### src/rtl/coin_acceptor.sv
// Coin acceptor front end: synchronises three raw coin sensors, debounces and
// qualifies each coin, and emits one single-cycle 2-bit code per accepted coin
// with idle spacing after it. Short, overlapping and jammed coins are never emitted.
module coin_acceptor #(
    parameter int DEBOUNCE  = 4,   // synchronised-high samples needed to qualify (>= 2)
    parameter int MAX_PULSE = 64,  // sample count at which a held sensor is jammed (> DEBOUNCE)
    parameter int GAP       = 2    // idle cycles of coin_out == 0 after every code (>= 1)
) (
    input  logic       clk,
    input  logic       rst,          // asynchronous, active-low
    input  logic       sense_a,
    input  logic       sense_b,
    input  logic       sense_c,
    output logic [1:0] coin_out,
    output logic       reject,
    output logic       jam,
    output logic [7:0] coin_count
);

    // One counter serves both the qualification/jam count and the GAP count.
    localparam int CNT_W = $clog2(MAX_PULSE + GAP + 1);
    localparam logic [CNT_W-1:0] CNT_ONE = CNT_W'(1);
    localparam logic [CNT_W-1:0] DEB_LIM = CNT_W'(DEBOUNCE);
    localparam logic [CNT_W-1:0] JAM_LIM = CNT_W'(MAX_PULSE);
    localparam logic [CNT_W-1:0] GAP_LIM = CNT_W'(GAP);

    typedef enum logic [2:0] {
        S_IDLE,
        S_QUAL,
        S_HOLD,
        S_EMIT,
        S_GAP,
        S_CLEAR,
        S_JAM
    } state_t;

    state_t           state_q, state_d;
    logic [CNT_W-1:0] cnt_q, cnt_d;
    logic [2:0]       sel_q, sel_d;        // one-hot mask of the sensor being qualified
    logic [1:0]       coin_out_q, coin_out_d;
    logic             reject_q, reject_d;
    logic             jam_q, jam_d;
    logic [7:0]       coin_count_q, coin_count_d;

    logic [2:0]       sync1_q;
    logic [2:0]       s_q;                 // synchronised sensor vector {c, b, a}

    logic             one_hot;
    logic             lat_hi;
    logic             other_hi;
    logic [1:0]       lat_code;
    logic [CNT_W-1:0] cnt_inc;

    // Two-flop synchroniser on the raw, asynchronous sensor lines.
    always_ff @(posedge clk or negedge rst) begin
        if (!rst) begin
            sync1_q <= 3'b000;
            s_q     <= 3'b000;
        end else begin
            // NOTE: flops always take non-blocking assignments so every register
            // samples the pre-edge value of the one before it.
            sync1_q <= {sense_c, sense_b, sense_a};
            s_q     <= sync1_q;
        end
    end

    assign one_hot  = (s_q != 3'b000) && ((s_q & (s_q - 3'd1)) == 3'b000);
    assign lat_hi   = |(s_q & sel_q);
    assign other_hi = |(s_q & ~sel_q);
    // a (001) -> 01, b (010) -> 10, c (100) -> 11
    assign lat_code = {sel_q[2] | sel_q[1], sel_q[2] | sel_q[0]};
    assign cnt_inc  = cnt_q + CNT_ONE;

    // Next-state, counter and registered-output logic for the qualification FSM.
    always_comb begin
        // NOTE: every variable gets a default before the case so no path can
        // leave one unassigned and infer a latch.
        state_d      = state_q;
        cnt_d        = cnt_q;
        sel_d        = sel_q;
        coin_out_d   = 2'b00;
        reject_d     = 1'b0;
        coin_count_d = coin_count_q;

        case (state_q)
            S_IDLE: begin
                if (one_hot) begin
                    sel_d   = s_q;
                    cnt_d   = CNT_ONE;
                    state_d = S_QUAL;
                end else if (s_q != 3'b000) begin
                    reject_d = 1'b1;
                    state_d  = S_CLEAR;
                end
            end
            S_QUAL: begin
                if (!lat_hi) begin
                    state_d = S_IDLE;          // too short: silent glitch
                end else if (other_hi) begin
                    reject_d = 1'b1;
                    state_d  = S_CLEAR;
                end else begin
                    cnt_d = cnt_inc;
                    if (cnt_inc == DEB_LIM) state_d = S_HOLD;
                end
            end
            S_HOLD: begin
                // Release is checked first so it beats a same-sample jam count;
                // another sensor rising as this one drops is a new coin, not an overlap.
                if (!lat_hi) begin
                    state_d = S_EMIT;
                    if (coin_count_q != 8'hFF) coin_count_d = coin_count_q + 8'd1;
                end else if (other_hi) begin
                    reject_d = 1'b1;
                    state_d  = S_CLEAR;
                end else begin
                    cnt_d = cnt_inc;
                    if (cnt_inc == JAM_LIM) begin
                        reject_d = 1'b1;
                        state_d  = S_JAM;
                    end
                end
            end
            S_EMIT: begin
                // Code is registered from the state, so it appears one cycle after EMIT is entered.
                coin_out_d = lat_code;
                cnt_d      = CNT_ONE;
                state_d    = S_GAP;
            end
            S_GAP: begin
                if (cnt_q == GAP_LIM) state_d = S_IDLE;
                else                  cnt_d   = cnt_inc;
            end
            S_CLEAR: begin
                if (s_q == 3'b000) state_d = S_IDLE;
            end
            S_JAM: begin
                if (s_q == 3'b000) state_d = S_IDLE;
            end
            default: state_d = S_IDLE;
        endcase

        jam_d = (state_d == S_JAM);
    end

    // State and output registers.
    always_ff @(posedge clk or negedge rst) begin
        if (!rst) begin
            state_q      <= S_IDLE;
            cnt_q        <= '0;
            sel_q        <= 3'b000;
            coin_out_q   <= 2'b00;
            reject_q     <= 1'b0;
            jam_q        <= 1'b0;
            coin_count_q <= 8'd0;
        end else begin
            state_q      <= state_d;
            cnt_q        <= cnt_d;
            sel_q        <= sel_d;
            coin_out_q   <= coin_out_d;
            reject_q     <= reject_d;
            jam_q        <= jam_d;
            coin_count_q <= coin_count_d;
        end
    end

    assign coin_out   = coin_out_q;
    assign reject     = reject_q;
    assign jam        = jam_q;
    assign coin_count = coin_count_q;

endmodule

### config.mk
export PLATFORM = ihp-sg13g2
export DESIGN_NAME = coin_acceptor
export DESIGN_NICKNAME = d
export VERILOG_FILES = /design/src/rtl/coin_acceptor.sv
export SDC_FILE = /design/constraint.sdc
export NUM_CORES = 1
export LEC_CHECK = 0
export ABC_AREA = 1
export ABC_CLOCK_PERIOD_IN_PS = 1000
export BUFFER_PORTS_ARGS = -buffer_cell sg13g2_buf_4
export CELL_PAD_IN_SITES_DETAIL_PLACEMENT = 1
export CELL_PAD_IN_SITES_GLOBAL_PLACEMENT = 1
export CORE_MARGIN = 25
export CORE_UTILIZATION = 41
export CTS_CLUSTER_SIZE = 5
export DETAILED_ROUTE_END_ITERATION = 8
export PLACE_DENSITY = 0.82
export SYNTH_ARGS = -nofsm -noshare
export SYNTH_HDL_FRONTEND = slang
export SYNTH_SLANG_ARGS = --single-unit
### constraint.sdc
create_clock -name clk -period 1 [get_ports clk]
set_input_delay 0.15 -clock clk [delete_from_list [all_inputs] [get_ports clk]]
set_output_delay 0.15 -clock clk [all_outputs]
set_load 0.1 [all_outputs]
==> results of run 1 <==
worst max path at each step:
stage | from | endpoint | cells past startpoint
detailed placement | sel_q[0] | cnt_q[6] | 9
CTS | sel_q[1] | cnt_q[3] | 10
global placement | sel_q[0] | cnt_q[2] | 9
floorplan | coin_count[0] | coin_count[5] | 7
finish | coin_count[0] | coin_count[0] | 7
global route | s_q[0] | jam | 9
worst max-delay path: stages (launching register included):
cell	delay (ns)
dfrbpq_2	0.20
nand3_1	0.13
nor3_2	0.14
nand2_2	0.09
o21ai_1	0.14
buf_2	0.16
buf_8	0.10
xnor2_1	0.11
Yosys cell counts, drive strengths merged:
cell type	n
a22oi	1
o21ai	13
nor3	7
nand3	6
xnor2	3
nand3b	2
buf	1
a21o	2
nand4	1
inv	29
and2	1
nor2	27
nor2b	6
nand2b	2
nand2	55
a21oi	10
dfrbpq	31
cell type report:
cell class / instances / area [sq um] / share of cell area (%)
repair buffers: 104 / 1000 / 23.4
multi-input cells: 136 / 1360 / 31.9
flip-flops and latches: 31 / 1550 / 36.2
clock inverters: 1 / 5.44 / 0.127
inverters: 29 / 185 / 4.32
clock buffers: 15 / 174 / 4.07
layer usage:
metal,vias up,GRT usage [%]
Metal4,0,0.208
Metal2,914,17.4
Metal3,100,7.76
Metal5,-,0
Metal1,873,-
stage by stage:
step | setup TNS, ns | hold slack, ns | area [sq um]
floorplan | -1.42 | 0.182 | 2860
global placement | -0.153 | 0.184 | 3420
global route | -4.28 | 0.0908 | 4280
CTS | -0.330 | 0.00305 | 3980
detailed placement | -1.16 | 0.187 | 3420
finish | -2.82 | 0.111 | 4280
cells by family (layout without fill, tap and decap cells):
kind of cell	Yosys count	in the layout	share of synthesized area, %
AOI/OAI and AO/OA	26	26	8.60
xor gates and xnor gates	3	3	1.53
buffers and inverters	30	149	6.11
DFF	31	31	53.3
and+or+nand+nor	107	107	30.4
state kept, by name (all words and copies together), names as in the netlist:
register	flops
coin_count	8
cnt_q	7
s_q	3
sel_q	3
state_q	3
sync1_q	3
coin_out	2
jam	1
reject	1
repair_timing:
item                                   CTS  global route
hold buffers                             0             3
resized for setup                       38            51
pin swaps                               19            28
setup buffers                           30            14
setup endpoints to repair               22            24
endpoints found under the hold margin    0             3
power breakdown:
| part | internal, mW | total, mW | switching (mW) |
|---|---|---|---|
| Clock | 0.400 | 0.769 | 0.369 |
| Sequential | 2.02 | 2.18 | 0.163 |
| Combinational | 0.754 | 1.88 | 1.12 |
| Total | 3.17 | 4.83 | 1.65 |
==> flow_summary.json, run 1 <==
{
  "status": "finished, violations left",
  "violations": "negative setup slack",
  "coreArea_sq_um": 6550,
  "metal4RoutedLength_um": 788,
  "yosys_warnings": 1,
  "totalWireLength_um": 9470,
  "fp.dieH_um": 133,
  "cts_num_sinks": 31,
  "ant_nets": 0,
  "diodes": 0,
  "powerDensity_nw_per_um2": 1130,
  "die_width_um": 133,
  "routed.top_layer": "Metal4",
  "finalSetupViolations": 20,
  "yosysTopAreaCell": "dfrbpq_1",
  "vias_per_cell": 5.97,
  "post-route-min-period_ns": 1.22,
  "clock_latency_ns": 0.23,
  "r2r_cells": 7,
  "io_buffers": 16,
  "reg2reg_slack_ns": -0.22,
  "final_common_cell": "buf_1",
  "routedWlPerCell_um": 30.0,
  "synth-seq-cells": 31,
  "rr_startpoint": "coin_count[0]",
  "syn-instance-count": 197,
  "routed-via-count": 1887,
  "finClkSkew_ns": 0.0155,
  "nNetsFinal": 316,
  "start_util_pct": 43.5,
  "leakagePower_nw": 129,
  "num_io_pins": 17,
  "syn_area_per_cell_sq_um": 14.5,
  "grtUsageTotal_pct": 6.05,
  "grt_max_degree": 9,
  "reg2reg_to": "coin_count[0]",
  "post-synth-top-area-fraction_pct": 53.3,
  "drv_slew": 0,
  "synth_cell_type_count": 22,
  "setup_ws_ns": -0.218,
  "fill_cells": 468,
  "max_freq_mhz": 821,
  "hp-class": "input pin to asynchronous set/reset pin",
  "dpl_worst_slack_ns": -0.0920,
  "ir_drop_uv": 7200,
  "post-route-util_pct": 65.4,
  "fin_crit_sh_pct": 122,
  "grt_setup_unrepaired": "yes",
  "num_rows": 21,
  "areaGrowthSynthToFinish_pct": 50.4,
  "cts_inserted_buffers": 9,
  "syn-num-nets": 202,
  "cp.arrival_ns": 1.31,
  "cp-start-kind": "register",
  "fin_cells": 316,
  "clkTransAtPathRegs_ns": 0.05,
  "hpwl_um": 4520,
  "hold_violations": 0,
  "first_pass_iters": 4,
  "timing.slew.headroom_pct": 90.4,
  "taps": 0,
  "synthTopCellsByArea": "dfrbpq_1 (53%), nand2_1 (13%), nor2_1 (6.6%)",
  "die-area_sq_um": 17800,
  "required_ns": 1.09,
  "syn_area_sq_um": 2850,
  "route.detailed.drc": 0,
  "grt_pass1_vias": 1751,
  "synth-seq-area-share_pct": 53.3,
  "critPathKind": "register to register",
  "grt_pass1_wl_um": 11800,
  "cts_max_path_buffers": 2,
  "drv_fanout": 0,
  "layout_common_cells": "buf_1 (74), nand2_2 (31), buf_4 (28)",
  "grt_overflow": 0,
  "drv_cap": 0,
  "place.gp.congestion": 0.470,
  "cts_tree": "done",
  "metal2Wirelength_um": 5250,
  "crit_fanout": 3,
  "initialDrtViolationCount": 86,
  "dr_wl_metal3_um": 3420,
  "worst_pin_slew_ns": 0.241,
  "dp_cells": 258,
  "ctsHtreeMaxLevel": 3,
  "antenna_found_initial": 0,
  "clockRootBuffer": "buf_4",
  "power.total_mw": 4.83,
  "critPathCaptureType": "register",
  "final_layout_size_suffix_gt1_share_pct": 41.5
}
Note: power is estimated with default switching activity, not from simulation.
==> inputs of run 2 (changes only) <==
--- a/config.mk
+++ b/config.mk
@@ -15,6 +15,7 @@
 export CTS_CLUSTER_SIZE = 5
 export DETAILED_ROUTE_END_ITERATION = 8
 export PLACE_DENSITY = 0.82
+export REMOVE_ABC_BUFFERS = 1
 export SYNTH_ARGS = -nofsm -noshare
 export SYNTH_HDL_FRONTEND = slang
 export SYNTH_SLANG_ARGS = --single-unit
==> flow_summary.json, run 2 (synthesis gave the netlist of run 1 again) <==
{
  "largest_reg_flops": 8,
  "clock_latency_ns": 0.22,
  "worst_pin_slew_ns": 0.233,
  "grt_max_degree": 9,
  "post-route-min-period_ns": 1.19,
  "areaGrowthSynthToFinish_pct": 45.2,
  "drv_fanout": 0,
  "status": "finished, violations left",
  "cts_num_sinks": 31,
  "routed-via-count": 1793,
  "cts_max_path_buffers": 2,
  "antenna_found_initial": 0,
  "cts_inserted_buffers": 9,
  "die_width_um": 133,
  "fill_cells": 464,
  "cp.arrival_ns": 1.29,
  "place.gp.congestion": 0.476,
  "grtUsageTotal_pct": 5.79,
  "hp-class": "input pin to asynchronous set/reset pin",
  "max_freq_mhz": 837,
  "critPathCaptureType": "register",
  "finClkSkew_ns": 0.00811,
  "fp.dieH_um": 133,
  "ir_drop_uv": 7970,
  "initialDrtViolationCount": 119,
  "dp_cells": 261,
  "seqPwrFrac_pct": 47.0,
  "finalSetupViolations": 20,
  "io_buffers": 16,
  "swShare_pct": 32.5,
  "timing.slew.headroom_pct": 90.7,
  "finalSetupTns_ns": -2.58,
  "start_util_pct": 43.5,
  "ctsHtreeMaxLevel": 3,
  "coreArea_sq_um": 6550,
  "pwr-share-comb_pct": 38.9,
  "required_ns": 1.10,
  "dpl_worst_slack_ns": -0.0845,
  "vias_per_cell": 5.86,
  "diodes": 0,
  "hold_violations": 0,
  "clockRootBuffer": "buf_4",
  "power.internal_mw": 3.09,
  "final_common_cell": "buf_1",
  "cp-start-kind": "register",
  "leakagePower_nw": 138,
  "first_pass_iters": 4,
  "layout_common_cells": "buf_1 (67), nand2_1 (29), buf_4 (27)",
  "grt_pass1_vias": 1685,
  "die-area_sq_um": 17800,
  "route.detailed.drc": 0,
  "critPathKind": "register to register",
  "grt_pass1_wl_um": 11300,
  "power.switching_mw": 1.49,
  "num_io_pins": 17,
  "grt_overflow": 0,
  "nNetsFinal": 312,
  "routedWlPerCell_um": 27.8,
  "drv_slew": 0,
  "cts_tree": "done",
  "crit_fanout": 3,
  "clkTransAtPathRegs_ns": 0.04,
  "taps": 0,
  "powerDensity_nw_per_um2": 1110,
  "grt_setup_unrepaired": "yes",
  "setup_ws_ns": -0.194,
  "ant_nets": 0,
  "drv_cap": 0,
  "final_layout_size_suffix_gt1_share_pct": 36.9,
  "num_rows": 21,
  "violations": "negative setup slack",
  "fin_crit_sh_pct": 119,
  "p_clk_share_pct": 14.1,
  "totalWireLength_um": 8500,
  "fin_cells": 306,
  "hpwl_um": 4510
}
-- run 2: changes by cell type in the layout (fill, tap and decap cells not counted), moves of 3 or more --
cell      change
nand2_2       -5
a21oi_1       +3
dfrbpq_1      +5
buf_1         -7
a21oi_2       -3
dfrbpq_2      -5
inv_1         +4
nand2_1       +5
-- run 2: timing repair --
item                                    in CTS  in global routing
endpoints found under the setup margin      23                 23
setup buffers                               19                 14
pin swaps                                   11                 30
hold buffers                                 0                  3
resized for setup                           38                 37
hold endpoints to repair                     0                  3
-- run 2: layer usage --
layer	track usage, %	vias up	routed length (um)
Metal1	-	857	-
Metal5	0	-	0
Metal2	16.5	869	5040
Metal4	0.546	0	533
Metal3	7.32	67	2930
-- run 2: final cells by class --
class / count / area (sq um) / area share [%]
Sequential cell: 31 / 1540 / 37.3
Clock buffer: 9 / 131 / 3.16
Timing Repair Buffer: 100 / 949 / 22.9
Inverter: 29 / 171 / 4.12
Multi-Input combinational cell: 136 / 1340 / 32.3
Clock inverter: 1 / 5.44 / 0.132
-- run 2: worst paths after layout --
kind	start	end	slack [ns]	depth (start not counted)
min in group clk	sync1_q[1]	s_q[1]	0.19	0
setup / recovery	cnt_q[3]	state_q[0]	-0.19	9
hold / removal	rst	state_q[1]	0.13	1
setup reg to reg	cnt_q[3]	state_q[0]	-0.19	9
hold reg to reg	sync1_q[1]	s_q[1]	0.19	0
max in group asynchronous	rst	sel_q[2]	0.57	2
-- run 2: stage by stage --
step	cell area [sq um]	hold slack, ns	total power [mW]	utilization (%)
after floorplan	2830	0.182	2.84	-
after global placement	3430	0.184	3.30	52.4
after detailed placement	3430	0.188	3.35	52.4
after CTS	3860	0.0119	4.26	58.9
after global routing	4140	0.111	4.81	63.1
final	4140	0.128	4.58	63.1
-- run 2: critical path: stages (launching register included) --
cell      delay, ns
dfrbpq_2       0.21
inv_1          0.06
nor3_2         0.16
nand3_1        0.17
buf_2          0.13
nand2_2        0.04
nand2_2        0.05
buf_1          0.07
o21ai_1        0.11
nand2_1        0.08
-- run 2: power by group through the flow --
stage | clock network, mW | registers [mW] | logic, mW
floorplan | 0 | 2.22 | 0.621
global placement | 0 | 2.09 | 1.20
detailed placement | 0 | 2.10 | 1.25
CTS | 0.636 | 2.13 | 1.50
global route | 0.715 | 2.17 | 1.93
finish | 0.647 | 2.15 | 1.78
==> inputs of run 3 (changes only) <==
--- a/config.mk
+++ b/config.mk
@@ -10,7 +10,6 @@
 export BUFFER_PORTS_ARGS = -buffer_cell sg13g2_buf_4
 export CELL_PAD_IN_SITES_DETAIL_PLACEMENT = 1
 export CELL_PAD_IN_SITES_GLOBAL_PLACEMENT = 1
-export CORE_MARGIN = 25
 export CORE_UTILIZATION = 41
 export CTS_CLUSTER_SIZE = 5
 export DETAILED_ROUTE_END_ITERATION = 8
==> flow_summary.json, run 3 (synthesis gave the netlist of run 1 again) <==
{
  "finalSetupTns_ns": -2.12,
  "drv_fanout": 0,
  "drv_cap": 0,
  "post-route-util_pct": 61.6,
  "grt_max_degree": 9,
  "coreArea_sq_um": 6590,
  "metal2Wirelength_um": 4380,
  "die-area_sq_um": 14000,
  "fill_cells": 470,
  "hpwl_um": 4160,
  "metal4RoutedLength_um": 678,
  "io_buffers": 16,
  "timing.slew.headroom_pct": 90.3,
  "clkTransAtPathRegs_ns": 0.05,
  "grtUsageTotal_pct": 6.48,
  "dr_wl_metal3_um": 3140,
  "largest_reg_flops": 8,
  "drv_slew": 0,
  "first_pass_iters": 4,
  "routedWlPerCell_um": 27.7,
  "crit_start": "cnt_q[0]",
  "critPathKind": "register to register",
  "critPathCaptureType": "register",
  "fin_crit_sh_pct": 117,
  "nNetsFinal": 302,
  "grt_setup_unrepaired": "yes",
  "finClkSkew_ns": 0.0130,
  "fp.dieH_um": 118,
  "final_layout_size_suffix_gt1_share_pct": 40.2,
  "taps": 0,
  "grt_pass1_vias": 1672,
  "cp-start-kind": "register",
  "leakagePower_nw": 147,
  "layout_common_cells": "buf_1 (60), nand2_2 (33), buf_4 (25)",
  "cts_inserted_buffers": 9,
  "violations": "negative setup slack",
  "required_ns": 1.09,
  "cts_tree": "done",
  "areaGrowthSynthToFinish_pct": 42.6,
  "diodes": 0,
  "num_rows": 21,
  "cts_num_sinks": 31,
  "grt_overflow": 0,
  "routed-via-count": 1768,
  "worst_pin_slew_ns": 0.242,
  "hold_violations": 0,
  "start_util_pct": 43.2,
  "die_width_um": 118,
  "hp-class": "input pin to asynchronous set/reset pin",
  "num_io_pins": 17,
  "rr_startpoint": "cnt_q[0]",
  "place.gp.congestion": 0.458,
  "cp.arrival_ns": 1.25,
  "status": "finished, violations left",
  "ir_drop_uv": 13100,
  "setup_ws_ns": -0.166,
  "route.detailed.drc": 0,
  "r2r_cells": 8,
  "holdWs_ns": 0.131,
  "initialDrtViolationCount": 112,
  "finalInstanceArea_sq_um": 4060,
  "ctsHtreeMaxLevel": 3,
  "reg2reg_to": "cnt_q[6]",
  "crit_end": "cnt_q[6]",
  "reg2reg_slack_ns": -0.17,
  "max_freq_mhz": 858,
  "antenna_found_initial": 0,
  "totalWireLength_um": 8200,
  "clockRootBuffer": "buf_4",
  "crit_fanout": 4,
  "post-route-min-period_ns": 1.17,
  "grt_pass1_wl_um": 9940,
  "ant_nets": 0,
  "vias_per_cell": 5.97,
  "final_common_cell": "buf_1",
  "finalSetupViolations": 21,
  "dpl_worst_slack_ns": -0.0797,
  "place_area_sq_um": 3420,
  "clock_latency_ns": 0.23,
  "powerDensity_nw_per_um2": 1120,
  "cts_max_path_buffers": 2
}
run 3: cell count changes in the layout (fill, tap and decap cells not counted), sizes merged:
cell	before	now
buf	106	96
run 3: layer usage:
metal   track usage (%)  share of wire [%]
Metal5                0                  0
Metal4           0.0678                8.3
Metal3             9.37                 38
Metal2             17.5                 53
run 3: power by group:
part,internal (mW),switching (mW)
combinational,0.699,1.05
sequential,2.01,0.134
clock,0.332,0.321
run 3: cell type report:
class,instances,area (sq um),share of cell area (%)
Sequential cell,31,1540,37.9
Multi-Input combinational cell,136,1360,33.4
Timing Repair Buffer,90,846,20.8
Inverter,29,185,4.56
Clock buffer,9,131,3.22
Clock inverter,1,5.44,0.134
run 3: what timing repair did:
action | 4_1_cts | 5_1_grt
hold endpoints to repair | 0 | 3
endpoints found under the setup margin | 22 | 23
hold buffers | 0 | 3
pin swaps | 14 | 19
setup buffers | 13 | 15
gates resized for setup | 30 | 53
run 3: through the flow:
stage	cells	power, mW
floorplan	196	2.84
global placement	260	3.30
detailed placement	260	3.33
CTS	282	4.19
global route	296	4.80
finish	296	4.55
run 3: critical path, cell delays in order (launching register included):
cell	delay, ns
dfrbpq_2	0.20
nand2_2	0.08
nor3_2	0.15
nand4_1	0.12
buf_2	0.13
nand2_2	0.06
buf_1	0.08
nand2_1	0.08
o21ai_1	0.13
run 3: worst min-delay path by stage:
| stage | start | end |
|---|---|---|
| final | rst | s_q[0] |
| after detailed placement | sync1_q[1] | s_q[1] |
| after global routing | rst | s_q[0] |
| after global placement | sync1_q[1] | s_q[1] |
| after floorplan | sense_a | sync1_q[0] |
| after CTS | sense_b | sync1_q[1] |
